### config.mk
export PLATFORM = asap7
export DESIGN_NAME = rfphoenix_mcalu_issue_flat
export DESIGN_NICKNAME = d
export VERILOG_FILES = /design/src/rtl/rfphoenix_mcalu_issue_if.sv /design/src/rtl/rfphoenix_mcalu_issue.sv /design/src/flat_wrapper.sv
export SDC_FILE = /design/constraint.sdc
export NUM_CORES = 1
export LEC_CHECK = 0
export BUFFER_PORTS_ARGS = -buffer_cell BUFx2_ASAP7_75t_R
export CAP_MARGIN = 5
export CORE_MARGIN = 0.5
export CORE_UTILIZATION = 42
export CORNER = WC
export CTS_CLUSTER_DIAMETER = 8
export DETAILED_ROUTE_END_ITERATION = 6
export GPL_ROUTABILITY_DRIVEN = 0
export HOLD_SLACK_MARGIN = 6.0
export REMOVE_ABC_BUFFERS = 1
export SETUP_SLACK_MARGIN = 50.0
export SKIP_LAST_GASP = 1
export SYNTH_ARGS = -nofsm -noshare
export SYNTH_HDL_FRONTEND = slang
export SYNTH_SLANG_ARGS = --single-unit
### constraint.sdc
# times in ps, capacitances in fF
create_clock -name clk -period 470 [get_ports clk]
set_clock_uncertainty 5 [all_clocks]
set_input_delay 94 -clock clk [delete_from_list [all_inputs] [get_ports clk]]
set_output_delay 94 -clock clk [all_outputs]
set_load 2 [all_outputs]
### src/rtl/rfphoenix_mcalu_issue_if.sv
// Request/issue/writeback bundle between the thread selector, the issue
// scheduler and the multi-cycle ALU.
interface rfphoenix_mcalu_issue_if #(
  parameter int NTHREADS = 8
);
  localparam int TIDW = (NTHREADS > 1) ? $clog2(NTHREADS) : 1;

  logic                flush;
  logic                req_v;
  logic [TIDW-1:0]     req_tid;
  logic [1:0]          req_cls;
  logic                req_rdy;
  logic                iss_v;
  logic [TIDW-1:0]     iss_tid;
  logic [1:0]          iss_cls;
  logic                wb_v;
  logic [TIDW-1:0]     wb_tid;
  logic [NTHREADS-1:0] busy;

  modport master (
    output flush, req_v, req_tid, req_cls,
    input  req_rdy, iss_v, iss_tid, iss_cls, wb_v, wb_tid, busy
  );

  modport slave (
    input  flush, req_v, req_tid, req_cls,
    output req_rdy, iss_v, iss_tid, iss_cls, wb_v, wb_tid, busy
  );
endinterface

### src/rtl/rfphoenix_mcalu_issue.sv
// Issue scheduler for the multi-cycle ALU: per-thread in-flight blocking plus a
// latency-reservation shift register that guarantees one writeback per cycle.
module rfphoenix_mcalu_issue #(
  parameter int NTHREADS = 8,
  parameter int LAT_MUL  = 8,
  parameter int LAT_FMA  = 8,
  parameter int LAT_CVT  = 8,
  parameter int LAT_EST  = 6,
  parameter int MAXLAT   = 15
) (
  input logic clk,
  input logic rst,
  rfphoenix_mcalu_issue_if.slave bus
);
  localparam int TIDW  = (NTHREADS > 1) ? $clog2(NTHREADS) : 1;
  localparam int DEPTH = MAXLAT + 2;
  localparam int LATW  = $clog2(DEPTH);

  logic [DEPTH-1:0]    res;
  logic [DEPTH-1:0]    res_nxt;
  logic [TIDW-1:0]     rtid     [DEPTH];
  logic [TIDW-1:0]     rtid_nxt [DEPTH];
  logic [NTHREADS-1:0] busy;
  logic [NTHREADS-1:0] busy_nxt;
  logic                iss_v;
  logic [TIDW-1:0]     iss_tid;
  logic [1:0]          iss_cls;

  logic [LATW-1:0]     lat;
  logic [LATW-1:0]     lat_p1;
  logic                tid_ok;
  logic                req_rdy;
  logic                accept;

  always_comb begin
    case (bus.req_cls)
      2'd0:    lat = LATW'(LAT_MUL);
      2'd1:    lat = LATW'(LAT_FMA);
      2'd2:    lat = LATW'(LAT_CVT);
      default: lat = LATW'(LAT_EST);
    endcase
  end

  // Slot lat+1 before this edge's shift is slot lat after it.
  assign lat_p1  = lat + LATW'(1);
  assign tid_ok  = int'(bus.req_tid) < NTHREADS;
  assign req_rdy = !bus.flush && tid_ok && !busy[bus.req_tid] && !res[lat_p1];
  assign accept  = bus.req_v && req_rdy;

  always_comb begin
    res_nxt = res >> 1;
    for (int i = 0; i < DEPTH - 1; i++) rtid_nxt[i] = rtid[i+1];
    rtid_nxt[DEPTH-1] = '0;
    busy_nxt = busy;
    if (res[0]) busy_nxt[rtid[0]] = 1'b0;
    // Set after the writeback clear so a different thread's accept survives.
    if (accept) begin
      res_nxt[lat]            = 1'b1;
      rtid_nxt[lat]           = bus.req_tid;
      busy_nxt[bus.req_tid]   = 1'b1;
    end
    if (bus.flush) begin
      res_nxt  = '0;
      busy_nxt = '0;
    end
  end

  always_ff @(posedge clk or posedge rst) begin
    if (rst) begin
      res     <= '0;
      busy    <= '0;
      iss_v   <= 1'b0;
      iss_tid <= '0;
      iss_cls <= '0;
      for (int i = 0; i < DEPTH; i++) rtid[i] <= '0;
    end else begin
      res   <= res_nxt;
      busy  <= busy_nxt;
      iss_v <= accept;
      for (int i = 0; i < DEPTH; i++) rtid[i] <= rtid_nxt[i];
      if (accept) begin
        iss_tid <= bus.req_tid;
        iss_cls <= bus.req_cls;
      end
    end
  end

  assign bus.req_rdy = req_rdy;
  assign bus.iss_v   = iss_v;
  assign bus.iss_tid = iss_tid;
  assign bus.iss_cls = iss_cls;
  assign bus.wb_v    = res[0];
  assign bus.wb_tid  = rtid[0];
  assign bus.busy    = busy;
endmodule

### src/flat_wrapper.sv
// flat-port wrapper written by rule: the top's interface ports become plain ports
module rfphoenix_mcalu_issue_flat 
#(
  parameter int NTHREADS = 8,
  parameter int LAT_MUL  = 8,
  parameter int LAT_FMA  = 8,
  parameter int LAT_CVT  = 8,
  parameter int LAT_EST  = 6,
  parameter int MAXLAT   = 15
)
  (clk, rst, bus_flush, bus_req_v, bus_req_tid, bus_req_cls, bus_req_rdy, bus_iss_v, bus_iss_tid, bus_iss_cls, bus_wb_v, bus_wb_tid, bus_busy);
  rfphoenix_mcalu_issue_if #(.NTHREADS(NTHREADS)) bus_i ();
  input logic clk;
  input logic rst;
  input wire logic [$bits(bus_i.flush)-1:0] bus_flush;
  input wire logic [$bits(bus_i.req_v)-1:0] bus_req_v;
  input wire logic [$bits(bus_i.req_tid)-1:0] bus_req_tid;
  input wire logic [$bits(bus_i.req_cls)-1:0] bus_req_cls;
  output wire logic [$bits(bus_i.req_rdy)-1:0] bus_req_rdy;
  output wire logic [$bits(bus_i.iss_v)-1:0] bus_iss_v;
  output wire logic [$bits(bus_i.iss_tid)-1:0] bus_iss_tid;
  output wire logic [$bits(bus_i.iss_cls)-1:0] bus_iss_cls;
  output wire logic [$bits(bus_i.wb_v)-1:0] bus_wb_v;
  output wire logic [$bits(bus_i.wb_tid)-1:0] bus_wb_tid;
  output wire logic [$bits(bus_i.busy)-1:0] bus_busy;
  assign bus_i.flush = bus_flush;
  assign bus_i.req_v = bus_req_v;
  assign bus_i.req_tid = bus_req_tid;
  assign bus_i.req_cls = bus_req_cls;
  assign bus_req_rdy = bus_i.req_rdy;
  assign bus_iss_v = bus_i.iss_v;
  assign bus_iss_tid = bus_i.iss_tid;
  assign bus_iss_cls = bus_i.iss_cls;
  assign bus_wb_v = bus_i.wb_v;
  assign bus_wb_tid = bus_i.wb_tid;
  assign bus_busy = bus_i.busy;
  rfphoenix_mcalu_issue #(.NTHREADS(NTHREADS), .LAT_MUL(LAT_MUL), .LAT_FMA(LAT_FMA), .LAT_CVT(LAT_CVT), .LAT_EST(LAT_EST), .MAXLAT(MAXLAT)) u_core (.clk(clk), .rst(rst), .bus(bus_i));
endmodule
Yosys cells after proc, flatten, opt, wreduce, memory -nomap -nowiden
Cells that the tools add are included.
{"block": "classes", "add_sub_neg": 1, "magnitude_cmp": 9, "n_eq_ne": 2, "n_mux": 20, "bitwise_logic": 5, "reduce_logical": 12}
{"cell": "$bwmux 51", "count": 1}
{"cell": "$mux 51", "count": 1}
{"cell": "$mux 17", "count": 2}
{"cell": "$mux 8", "count": 3}
{"cell": "$or 16x17->17", "count": 1}
{"cell": "$demux 3 s5", "count": 1}
{"cell": "$and 8x8->8", "count": 1}
{"cell": "$lt 3x4->1 const B", "count": 2}
{"cell": "$not 8->8", "count": 1}
{"cell": "$or 8x8->8", "count": 1}
{"cell": "$logic_and 1x1->1", "count": 7}
{"cell": "$demux 1 s3", "count": 2}
{"cell": "$ge 3x1->1 const B", "count": 2}
{"cell": "$ge 6x6->1 const B", "count": 1}
{"cell": "$lt 4x6->1 const B", "count": 1}
{"cell": "$lt 5x6->1 const B", "count": 1}
{"cell": "$lt 6x1->1 const B", "count": 1}
{"cell": "$not 4->6", "count": 1}
{"cell": "$add 4x1->5 const B", "count": 1}
{"cell": "$bmux 1 s5", "count": 1}
{"cell": "$demux 1 s5", "count": 1}
{"cell": "$mux 1", "count": 5}
{"cell": "$ge 4x1->1 const B", "count": 1}
{"cell": "$mux 4", "count": 1}
{"cell": "other kinds (7)", "count": 9}
{"block": "totals", "reg_bits": 82, "input_bits": 9, "output_inout_bits": 19}

Logic depth before layout (Yosys ltp)
Gate-level depths: netlist of run 1.
{"block": "depth", "depth_word": 11, "mapped_depth": 7, "depth_no_buf": 5}

Worst setup path after synthesis of run 1
No wires, ideal clock.
{"block": "synth_timing", "kind": "input port to output port", "from": "input port bus_req_tid[1]", "to": "output port bus_req_rdy", "arrival_ps": 327.8, "t_required_ps": 371.0, "path_slack_ps": 43.2, "path_stages": 6, "n_path_buf": 2, "cell_sequence": "BUFx6f -> AND2x4 -> OA211x2 -> OR3x2 -> BUFx6f -> NOR2x1"}
{"block": "synth_between", "elab_chain_cells": 5}
{"element": "from (decl)", "line": "flat_wrapper.sv:17", "source": "input wire logic [$bits(bus_i.req_tid)-1:0] bus_req_tid;"}
{"element": "$bmux 1 s3", "line": "rfphoenix_mcalu_issue.sv:47", "source": "assign req_rdy = !bus.flush && tid_ok && !busy[bus.req_tid] && !res[lat_p1];"}
{"element": "$mux 1 (implied by the code)", "line": "rfphoenix_mcalu_issue.sv:47"}
{"element": "$logic_not 1->1", "line": "rfphoenix_mcalu_issue.sv:47"}
{"element": "$logic_and 1x1->1 (2 in a row)", "line": "rfphoenix_mcalu_issue.sv:47"}
{"element": "to (decl)", "line": "flat_wrapper.sv:19", "source": "output wire logic [$bits(bus_i.req_rdy)-1:0] bus_req_rdy;"}
No other way between the ends. The select of a mux whose other input is x is not followed.

Final worst setup path of run 1
{"block": "layout_timing", "from": "register u_core.busy[1] (netlist: u_core.bus.busy[1])", "to": "output port bus_req_rdy"}
{"block": "layout_between", "elab_chain_cells": 5}
{"element": "from (decl)", "line": "rfphoenix_mcalu_issue.sv:23", "source": "logic [NTHREADS-1:0] busy;"}
{"element": "from (signal assigned)", "line": "rfphoenix_mcalu_issue.sv:78", "source": "busy <= busy_nxt;"}
{"element": "$bmux 1 s3", "line": "rfphoenix_mcalu_issue.sv:47"}
{"element": "$mux 1 (implied by the code)", "line": "rfphoenix_mcalu_issue.sv:47"}
{"element": "$logic_not 1->1", "line": "rfphoenix_mcalu_issue.sv:47"}
{"element": "$logic_and 1x1->1 (2 in a row)", "line": "rfphoenix_mcalu_issue.sv:47"}
No other way between the ends. The select of a mux whose other input is x is not followed.

==> results of run 1 <==
## stage by stage
stage / std cells / hold slack (ps) / util
finish: 342 / 16.0 / 0.524
CTS: 338 / 15.7 / 0.518
global route: 342 / 11.3 / 0.524
detailed placement: 326 / 63.3 / 0.501
floorplan: 228 / 62.2 / -
global placement: 326 / 62.4 / 0.501
## state kept, by name (all words and copies together), names as in the netlist
name and cells:
u_core.bus.iss_tid 3, u_core.res 9, u_core.bus.iss_v 1, u_core.bus.busy 8, u_core.bus.wb_tid 3, u_core.rtid 24
u_core.bus.iss_cls 2
## what timing repair did
action / CTS / global route
resized for setup: 1 / 3
setup endpoints to repair: 3 / 23
cloned: 0 / 2
hold buffers: 0 / 0
setup buffers: 4 / 2
pin swaps: 2 / 3
## logic make-up (layout without fill, tap and decap cells)
family	count (synthesis)	count (layout)
flip-flops	50	50
other	1	50
AO/OA/AOI/OAI	24	24
buffers and inverters	66	98
AND/OR/NAND/NOR	56	58
## routing by layer
metal,GRT usage,vias to the layer above,wire length [um]
M3,0.142,118,232
M6,0,0,0
M2,0.175,1039,197
M5,0.0187,0,10
M7,0,-,0
M1,-,713,-
M4,0.0239,13,54
## worst min path at each step
stage	to	slack (ps)	cells after the start
after global routing	u_core.rtid[26]$_DFF_PP0_	11	2
final	u_core.bus.iss_tid[1]$_DFFE_PP0P_	16	2
after global placement	u_core.rtid[29]$_DFF_PP0_	62	1
after CTS	u_core.res[8]$_DFF_PP0_	16	2
after floorplan	u_core.bus.wb_tid[0]$_DFF_PP0_	62	1
after detailed placement	u_core.rtid[46]$_DFF_PP0_	63	1
## power groups by stage
stage                     logic, mW  clock network (mW)  registers [mW]
after detailed placement     0.0236                   0          0.0730
final                        0.0251              0.0462          0.0707
after floorplan              0.0156                   0          0.0726
after CTS                    0.0241              0.0476          0.0708
after global routing         0.0268              0.0506          0.0710
after global placement       0.0235                   0          0.0729
## final cells by class
type / instances / share of cell area
tap: 62 / 0.0483
sequential: 50 / 0.507
multi-input combinational: 82 / 0.223
timing repair buffer: 42 / 0.0838
inverter: 48 / 0.0565
clock inverter: 3 / 0.0136
tie: 50 / 0.0585
clock buffer: 5 / 0.00974
## synth_stat cells
cell type	count	area [um^2]
AND2x2	6	0.525
AND2x4	1	0.146
AND3x1	8	0.700
AND3x2	3	0.306
AND4x1	1	0.102
AO21x1	3	0.262
AO221x2	1	0.160
AO22x1	1	0.131
AO32x1	7	0.816
BUFx2	12	0.875
BUFx6f	6	0.875
DFFASRHQNx1	50	19.0
INVx1	48	2.10
NAND2x1	4	0.350
NOR2x1	18	1.57
NOR2x2	1	0.146
NOR3x2	1	0.292
OA211x2	2	0.233
OA21x2	7	0.714
OAI21x1	3	0.350
OR3x1	7	0.612
OR3x2	1	0.102
OR4x1	5	0.510
TIEHIx1	1	0.0437
==> PnR_summary.wiki, run 1 <==
{| class="wikitable"
! Metric !! Value
|-
| Global routing usage summed across all routing layers || 0.0732
|-
| Nature of the critical path startpoint || flip-flop
|-
| Share of the synthesized netlist area taken by xor and xnor gates || 0
|-
| Power density cells || 3790 nW/um^2
|-
| End point of the critical path || bus_req_rdy
|-
| Ports placed on the boundary || 28
|-
| Warnings, synthesis || 1
|-
| Sequential element share of the synthesized area || 0.614
|-
| Final-layout fill cell count || around 420
|-
| Total Power || 0.142 mW
|-
| Vias in the first global route || 1,778
|-
| Worst R2R End || u_core.rtid[31]$_DFF_PP0_
|-
| Max Clock Freq || 2.06 GHz
|-
| Type of the worst min-delay path || primary input to asynchronous set/reset pin
|-
| Skew-Pair Late Insertion Delay || approximately 90 ps
|-
| Final layout net count || 288
|-
| Mapped cell area || 30.9 um^2
|-
| Floorplan die width || 9.57 um
|-
| Share of layout cells above drive strength 1 || 0.275
|-
| R2r setup slk || between 2 and 2.5 ps
|-
| Biggest cell delay along the critical path || approximately 120 ps
|-
| Kind of cell adding the most delay to the critical path || flip-flops
|-
| Post-synthesis adder-cell area fraction || 0
|-
| Share of total power in combinational logic || 0.177
|-
| Clock root cell || BUFx2
|-
| CTS sink cnt || 50
|-
| Worst setup timing slack at the placement stage || 10.9 ps
|-
| Max_slew headroom || 0.589
|-
| Max-cap violations || 0
|-
| Critical path cell sequence || NAND2x1 -> OA211x2 -> OR3x2 -> NOR2x1 -> BUFx3
|-
| Count of distinct cell types in the synthesized netlist || 24
|-
| Drt total wl || 494 um
|-
| CP Max Fanout || 2
|-
| Max Transition Viols Final || 0
|-
| Total of endpoints with negative setup slack in the final report || 1
|-
| CP Capture Type || primary output
|-
| Maximum number of pins on one net before global-route repair || 32
|-
| Starting Density || 0.432
|-
| Final worst path period share || 1.03
|-
| Area taken by multi-input logic gates || 8.34 um^2
|-
| DR vias/cell || approximately 5.5
|-
| Fraction of the mapped netlist area in compound gates || 0.0864
|-
| Combinational family with the most area after synthesis || simple AND/OR/NAND/NOR gates
|-
| Fraction of power spent switching nets || 0.361
|-
| Data arrival at the endpoint of the critical path || between 300 and 400 ps
|-
| Post-route cell area || 37.4 um^2
|-
| Global-route wire length before repair || 825 um
|-
| Total area of sequential cells || 19.0 um^2
|-
| Post-Synthesis Mean Instance Area || 0.157 um^2
|-
| Via total after detailed routing || 1,883
|-
| Post-place instance area || between 30 and 40 um^2
|-
| CP bufs+invs || 1
|-
| Leakage power figure || 318 nW
|-
| Aggregate global routing overflow || 0
|-
| Cell-internal power || 0.0904 mW
|-
| Count of final hold-check violations || 0
|-
| CP Data Required Time || 371 ps
|-
| Switching power || 0.0512 mW
|-
| Clock-pin slew of the registers on the worst-case setup and hold paths || about 77 ps
|-
| Status || finished with violations
|-
| Number of synthesized register bits || 50
|-
| Number of optimization iterations in the first detailed-route pass || 2
|-
| Layout overhead on the synthesized area || 21.2%
|-
| Highest ir drop seen on vdd || 1130 uV
|-
| Logic depth of the worst register-to-register path || 7
|-
| Transition time at the pin with the least slew margin || about 130 ps
|-
| Violated checks || negative setup slack
|-
| Post-layout min period || 485 ps
|-
| Total number of placement rows || 31
|-
| Startpoint of the worst setup timing path || u_core.bus.busy[1]$_DFF_PP0_
|-
| Commonest cells after routing, fill and taps aside || DFFASRHQNx1, TIEHIx1, INVx1
|-
| Number of remaining DRC errors || 0
|-
| Simple-gate share of the synthesized area || 0.174
|-
| Iteration-0 DRC count of the detailed router || 46
|-
| FF-to-FF Start || u_core.bus.busy[1]$_DFF_PP0_
|-
| Part of the total power dissipated in the clock network || 0.325
|-
| Overall die height || ~9.6 um
|-
| Cells after Synth || 197
|-
| Clock Tree Buf Depth || 2
|-
| Placeable core area || 71.4 um^2
|-
| Antenna diodes || 0
|-
| Count of input and output buffers || 27
|-
| Setup repair after global routing missed its margin || true
|-
| Setup tns final || -15.3 ps
|-
| TritonCTS Buffers || 5
|-
| Critical Path Stages || 5
|-
| Detailed Place HPWL || 353 um
|-
| Clock tree from TritonCTS || done
|-
| Sequential Power Share || 0.498
|-
| Worst Setup Path Type || flip-flop to primary output
|-
| Count of antenna-violating nets left after detailed routing || 0
|-
| Crit path max-delay cell type || DFFASRHQNx1
|-
| Number of levels the H-tree was split into || 2
|-
| Mean routed wirelength per cell || 1.44 um
|-
| Die Area || 91.7 um^2
|-
| Worst path setup slack after routing || -15.3 ps
|}
No activity file was read; power rests on OpenSTA's default activity.
==> run 2, diff against run 1 <==
CELL_PAD_IN_SITES_DETAIL_PLACEMENT = 0   (was not set)
CELL_PAD_IN_SITES_GLOBAL_PLACEMENT = 1   (was not set)
PLACE_DENSITY_LB_ADDON = 0.1   (was not set)
==> PnR_summary.wiki, run 2 (synthesized netlist as in run 1, its figures left out) <==
{| class="wikitable"
! Metric !! Value
|-
| Number of optimization iterations in the first detailed-route pass || 3
|-
| Total number of placement rows || 31
|-
| Total Power || 0.136 mW
|-
| Hold Buf Count CTS || 0
|-
| Mean routed wirelength per cell || roughly 1.4 um
|-
| CP Capture Type || primary output
|-
| Drt total wl || 493 um
|-
| End point of the critical path || bus_req_rdy
|-
| Share of layout cells above drive strength 1 || 0.272
|-
| Via total after detailed routing || 1,835
|-
| Setup repair after global routing missed its margin || true
|-
| Clock tree from TritonCTS || done
|-
| Starting Density || 0.432
|-
| Final layout net count || 288
|-
| Global-route wire length before repair || between 700 and 800 um
|-
| Max Clock Freq || 2.15 GHz
|-
| Count of antenna-violating nets left after detailed routing || 0
|-
| Routed M2 length || 196 um
|-
| Antenna diodes || 0
|-
| Type of the worst min-delay path || primary input to asynchronous set/reset pin
|-
| Share of the core filled with cells || 0.519
|-
| Vias in the first global route || 1,601
|-
| CTS sink cnt || 50
|-
| Biggest cell delay along the critical path || 104 ps
|-
| Register with the most flip-flops || u_core.rtid
|-
| DR vias/cell || 5.38
|-
| Ports placed on the boundary || 28
|-
| Post-layout min period || 466 ps
|-
| Final cell count without fillers || between 300 and 400
|-
| Final worst path period share || 0.991
|-
| Number of remaining DRC errors || 0
|-
| TritonCTS Buffers || 5
|-
| Worst path setup slack after routing || 4.32 ps
|-
| Transition time at the pin with the least slew margin || 117 ps
|-
| Critical path cell sequence || INVx1 -> OA211x2 -> OR3x2 -> NOR2x1 -> BUFx3
|-
| Worst Setup Path Type || flip-flop to primary output
|-
| Overall die height || roughly 9.6 um
|-
| CP Data Required Time || 371 ps
|-
| Max Transition Viols Final || 0
|-
| Leakage power figure || 319 nW
|-
| CP bufs+invs || 2
|-
| Floorplan die width || 9.57 um
|-
| Crit path max-delay cell type || DFFASRHQNx1
|-
| CP Max Fanout || 2
|-
| Maximum number of pins on one net before global-route repair || 34
|-
| Highest ir drop seen on vdd || 1200 uV
|-
| Global routing usage summed across all routing layers || 0.0702
|-
| Die Area || 91.7 um^2
|-
| Setup tns final || 0 ps
|-
| Clock root cell || BUFx2
|-
| Worst R2R End || u_core.rtid[31]$_DFF_PP0_
|-
| Max_slew headroom || 0.635
|-
| Kind of cell adding the most delay to the critical path || flip-flops
|-
| Count of input and output buffers || 27
|-
| Worst Hold Margin || between 15 and 20 ps
|-
| R2r setup slk || between 20 and 30 ps
|-
| Worst setup timing slack at the placement stage || 17.9 ps
|-
| Power density cells || 3670 nW/um^2
|-
| Routed wire length on M3 || 250 um
|-
| Number of levels the H-tree was split into || 2
|-
| Max-cap violations || 0
|-
| Status || finished, final reports clean
|-
| Logic depth of the worst register-to-register path || 7
|-
| Cells after DPL || 325
|-
| Data arrival at the endpoint of the critical path || 367 ps
|-
| Count of final hold-check violations || 0
|-
| Clock-pin slew of the registers on the worst-case setup and hold paths || 67 ps
|-
| Total of endpoints with negative setup slack in the final report || 0
|-
| Number of flip-flops under the largest register name || 24
|-
| Nature of the critical path startpoint || flip-flop
|-
| Post-place instance area || ~36 um^2
|-
| Startpoint of the worst setup timing path || u_core.bus.busy[6]$_DFF_PP0_
|-
| Regs by FF count || u_core.rtid: 24 flops, u_core.res: 9 flops, u_core.bus.busy: 8 flops
|-
| Critical Path Stages || 5
|-
| Placeable core area || slightly above 70 um^2
|-
| M4 routed WL || ~31 um
|-
| Clock Tree Buf Depth || 2
|-
| Iteration-0 DRC count of the detailed router || 28
|-
| Detailed Place HPWL || 354 um
|-
| Layout overhead on the synthesized area || 20.0%
|-
| Skew-Pair Late Insertion Delay || 84 ps
|-
| FF-to-FF Start || u_core.bus.busy[6]$_DFF_PP0_
|-
| Aggregate global routing overflow || 0
|-
| Post-route cell area || about 37 um^2
|-
| Commonest cells after routing, fill and taps aside || DFFASRHQNx1, TIEHIx1, INVx1
|}
-- run 2: layout make-up --
class                           count  area (um^2)
Clock inverter                      2        0.175
Tap cell                           62         1.81
Tie cell                           50         2.19
Fill cell                         444         34.4
Inverter                           48         2.11
Clock buffer                        5        0.365
Multi-Input combinational cell     81         8.19
Timing Repair Buffer               43         3.27
Sequential cell                    50         19.0
-- run 2: layer usage --
metal,track usage,up-vias,share of wire
M7,0,-,0
M6,0,0,0
M5,0.0216,0,0.028
M4,0.0193,22,0.063
M3,0.135,77,0.51
M2,0.171,1025,0.40
M1,-,711,-
-- run 2: worst min path at each step --
stage                               from                             end  slack [ps]
3_3_place_gp   u_core.rtid[47]$_DFF_PP0_  u_core.bus.wb_tid[2]$_DFF_PP0_          62
3_5_place_dp   u_core.rtid[45]$_DFF_PP0_  u_core.bus.wb_tid[0]$_DFF_PP0_          63
5_1_grt                              rst       u_core.rtid[36]$_DFF_PP0_          13
4_1_cts                              rst       u_core.rtid[36]$_DFF_PP0_          17
2_1_floorplan  u_core.rtid[45]$_DFF_PP0_  u_core.bus.wb_tid[0]$_DFF_PP0_          62
6_report                             rst         u_core.res[8]$_DFF_PP0_          17
-- run 2: report_power, final --
part | leakage (nW) | switching [mW] | total, mW | internal [mW]
Clock | 7.54 | 0.0299 | 0.0405 | 0.0106
Sequential | 99.1 | 0.00213 | 0.0707 | 0.0685
Combinational | 213 | 0.0150 | 0.0249 | 0.00969
Total | 319 | 0.0470 | 0.136 | 0.0888
-- run 2: what timing repair did --
action,CTS,global route
gates resized for setup,1,2
setup buffers,5,3
pin swaps,2,2
cloned,0,1
endpoints found under the setup margin,1,22
==> run 3, diff against run 2 <==
ABC_AREA = 1   (was not set)
CORE_UTILIZATION = 30   (was 42)
==> PnR_summary.wiki, run 3 <==
{| class="wikitable"
! Metric !! Value
|-
| Count of antenna-violating nets left after detailed routing || 0
|-
| Maximum number of pins on one net before global-route repair || 29
|-
| Post-route cell area || between 40 and 50 um^2
|-
| Share of layout cells above drive strength 1 || 0.256
|-
| Regs by FF count || u_core.rtid: 24 flops, u_core.res: 9 flops, u_core.bus.busy: 8 flops
|-
| Register with the most flip-flops || u_core.rtid
|-
| FF-to-FF Start || u_core.bus.busy[0]$_DFF_PP0_
|-
| Final layout net count || 305
|-
| Area share of the largest cell type after synthesis || 0.577
|-
| Nature of the critical path startpoint || flip-flop
|-
| Number of optimization iterations in the first detailed-route pass || 3
|-
| Leakage power figure || 341 nW
|-
| Number of remaining DRC errors || 0
|-
| Mapped cell area || 32.8 um^2
|-
| DR vias/cell || a little under 5
|-
| Warnings, synthesis || 1
|-
| Transition time at the pin with the least slew margin || 163 ps
|-
| CP Capture Type || primary output
|-
| Clock tree from TritonCTS || done
|-
| M4 routing resource usage after global routing || 0.0175
|-
| Cell-internal power || 0.0899 mW
|-
| Leading area contributor after synthesis || DFFASRHQNx1
|-
| Max_slew headroom || 0.489
|-
| Max Transition Viols Final || 0
|-
| R2r setup slk || approximately 70 ps
|-
| GR Layer Usage M2 || 0.134
|-
| Commonest cells after routing, fill and taps aside || DFFASRHQNx1, TIEHIx1, INVx1
|-
| Part of the total power dissipated in the clock network || 0.323
|-
| CP Max Fanout || 2
|-
| Setup tns final || 0 ps
|-
| Type of the worst min-delay path || primary input to flip-flop
|-
| Count of final hold-check violations || 0
|-
| Global routing usage summed across all routing layers || 0.0547
|-
| Via total after detailed routing || 1,839
|-
| Fraction of power spent switching nets || 0.382
|-
| Layout overhead on the synthesized area || 21.9%
|-
| Global-route wire length before repair || 896 um
|-
| Most used flip-flop cell after synthesis || DFFASRHQNx1
|-
| Clock-pin slew of the registers on the worst-case setup and hold paths || 80 ps
|-
| Share of total power in combinational logic || 0.196
|-
| Max Clock Freq || 2.17 GHz
|-
| Top cells by area in the synthesized netlist || DFFASRHQNx1, NOR2x1, INVx1, NAND2x2, AOI21x1
|-
| Power density cells || roughly 3700 nW/um^2
|-
| Placeable core area || 107 um^2
|-
| Worst Setup Path Type || flip-flop to primary output
|-
| Clock Tree Buf Depth || 2
|-
| Cells after Synth || 207
|-
| Async set or reset register ratio after synthesis || 1.00
|-
| Count of distinct cell types in the synthesized netlist || 21
|-
| Final-layout fill cell count || roughly 570
|-
| Vias in the first global route || 1,774
|-
| Drt total wl || 537 um
|-
| Sequential Power Share || 0.481
|-
| Ports placed on the boundary || 28
|-
| End point of the critical path || bus_req_rdy
|-
| Post-layout min period || 461 ps
|-
| Final worst path period share || 0.981
|-
| Share of the core filled with cells || 0.374
|-
| Logic depth of the worst register-to-register path || 7
|-
| CTS sink cnt || 50
|-
| Starting Density || 0.307
|-
| Area taken by multi-input logic gates || 10.0 um^2
|-
| Setup repair after global routing missed its margin || true
|-
| Detailed Place HPWL || 399 um
|-
| Layer with the highest usage after global routing || M2
|-
| Count of input and output buffers || 27
|-
| Hold Buf Count CTS || 0
|-
| Total number of placement rows || 38
|-
| Data arrival at the endpoint of the critical path || 362 ps
|-
| M3 Track Usage GR || 0.102
|-
| Top cells by instance count after synthesis || DFFASRHQNx1, INVx1, NOR2x1
|-
| Antenna diodes || 0
|-
| Post-place instance area || just under 40 um^2
|-
| Switching power || 0.0558 mW
|-
| Total of endpoints with negative setup slack in the final report || 0
|-
| Status || finished, final reports clean
|-
| Number of flip-flops under the largest register name || 24
|-
| Post-Synthesis Mean Instance Area || 0.159 um^2
|-
| Highest ir drop seen on vdd || 1200 uV
|-
| Iteration-0 DRC count of the detailed router || 13
|-
| CP Data Required Time || between 300 and 400 ps
|-
| Total area of sequential cells || 19.0 um^2
|-
| Startpoint of the worst setup timing path || u_core.bus.busy[0]$_DFF_PP0_
|-
| Aggregate global routing overflow || 0
|-
| Overall die height || 11.5 um
|-
| Worst Min Path Start || bus_req_cls[0]
|-
| Clock root cell || BUFx2
|-
| Max-cap violations || 0
|-
| TritonCTS Buffers || 5
|-
| Sequential element share of the synthesized area || 0.577
|-
| Number of instances on the worst hold path || 3
|-
| Die Area || 131 um^2
|-
| Skew-Pair Late Insertion Delay || 91 ps
|-
| Mean routed wirelength per cell || 1.44 um
|-
| Floorplan die width || 11.5 um
|-
| Worst R2R End || u_core.bus.iss_cls[1]$_DFFE_PP0P_
|-
| Number of synthesized register bits || 50
|-
| Number of levels the H-tree was split into || 2
|}
run 3: timing repair:
action	CTS	global route
pin swaps	5	4
setup buffers	4	4
endpoints found under the setup margin	1	15
resized for setup	2	1
run 3: how the worst min path moves through the flow:
stage / end / slack, ps
after floorplan: u_core.bus.wb_tid[0]$_DFF_PP0_ / 62
after global placement: u_core.rtid[46]$_DFF_PP0_ / 62
after detailed placement: u_core.rtid[47]$_DFF_PP0_ / 63
after CTS: u_core.bus.iss_cls[0]$_DFFE_PP0P_ / 10
after global routing: u_core.bus.iss_cls[0]$_DFFE_PP0P_ / 7
final: u_core.bus.iss_cls[0]$_DFFE_PP0P_ / 13
run 3: layout make-up:
type / count / area share
timing repair buffer: 44 / 0.0896
tap: 76 / 0.0554
inverter: 53 / 0.0594
tie: 50 / 0.0546
sequential: 50 / 0.473
multi-input combinational: 92 / 0.251
clock buffer: 5 / 0.00910
clock inverter: 3 / 0.00765
run 3: cells by family after synthesis:
kind of cell | count (synthesis) | share of synthesized area
buffers and inverters | 64 | 0.116
other | 1 | 0.00133
and+or+nand+nor | 63 | 0.209
DFF | 50 | 0.577
AOI/OAI and AO/OA | 29 | 0.0968
run 3: power by group through the flow:
stage	Combinational [mW]	Clock [mW]	Sequential, mW
floorplan	0.0180	0	0.0720
global placement	0.0276	0	0.0724
detailed placement	0.0275	0	0.0725
CTS	0.0283	0.0492	0.0704
global route	0.0308	0.0518	0.0707
finish	0.0287	0.0472	0.0703
run 3: per-stage QoR:
step | std cells | hold slack (ps) | power (mW) | setup WS, ps
floorplan | 245 | 62.2 | 0.0899 | 46.4
global placement | 357 | 62.4 | 0.100 | 20.0
detailed placement | 357 | 62.6 | 0.0999 | 19.2
CTS | 369 | 9.91 | 0.148 | -1.31
global route | 373 | 7.12 | 0.153 | -12.4
finish | 373 | 12.9 | 0.146 | 8.86
run 3: critical path: stages, from the launching register on:
cell and delay, ps:
DFFASRHQNx1 120, NAND2x1 36, NAND3x1 28, NAND3x2 32, NOR2x2 23, BUFx6f 30
run 3: metal layers:
metal,vias to the layer above,wire length [um]
M6,0,0
M1,721,-
M7,-,0
M2,1052,242
M3,50,257
M4,16,25
M5,0,11
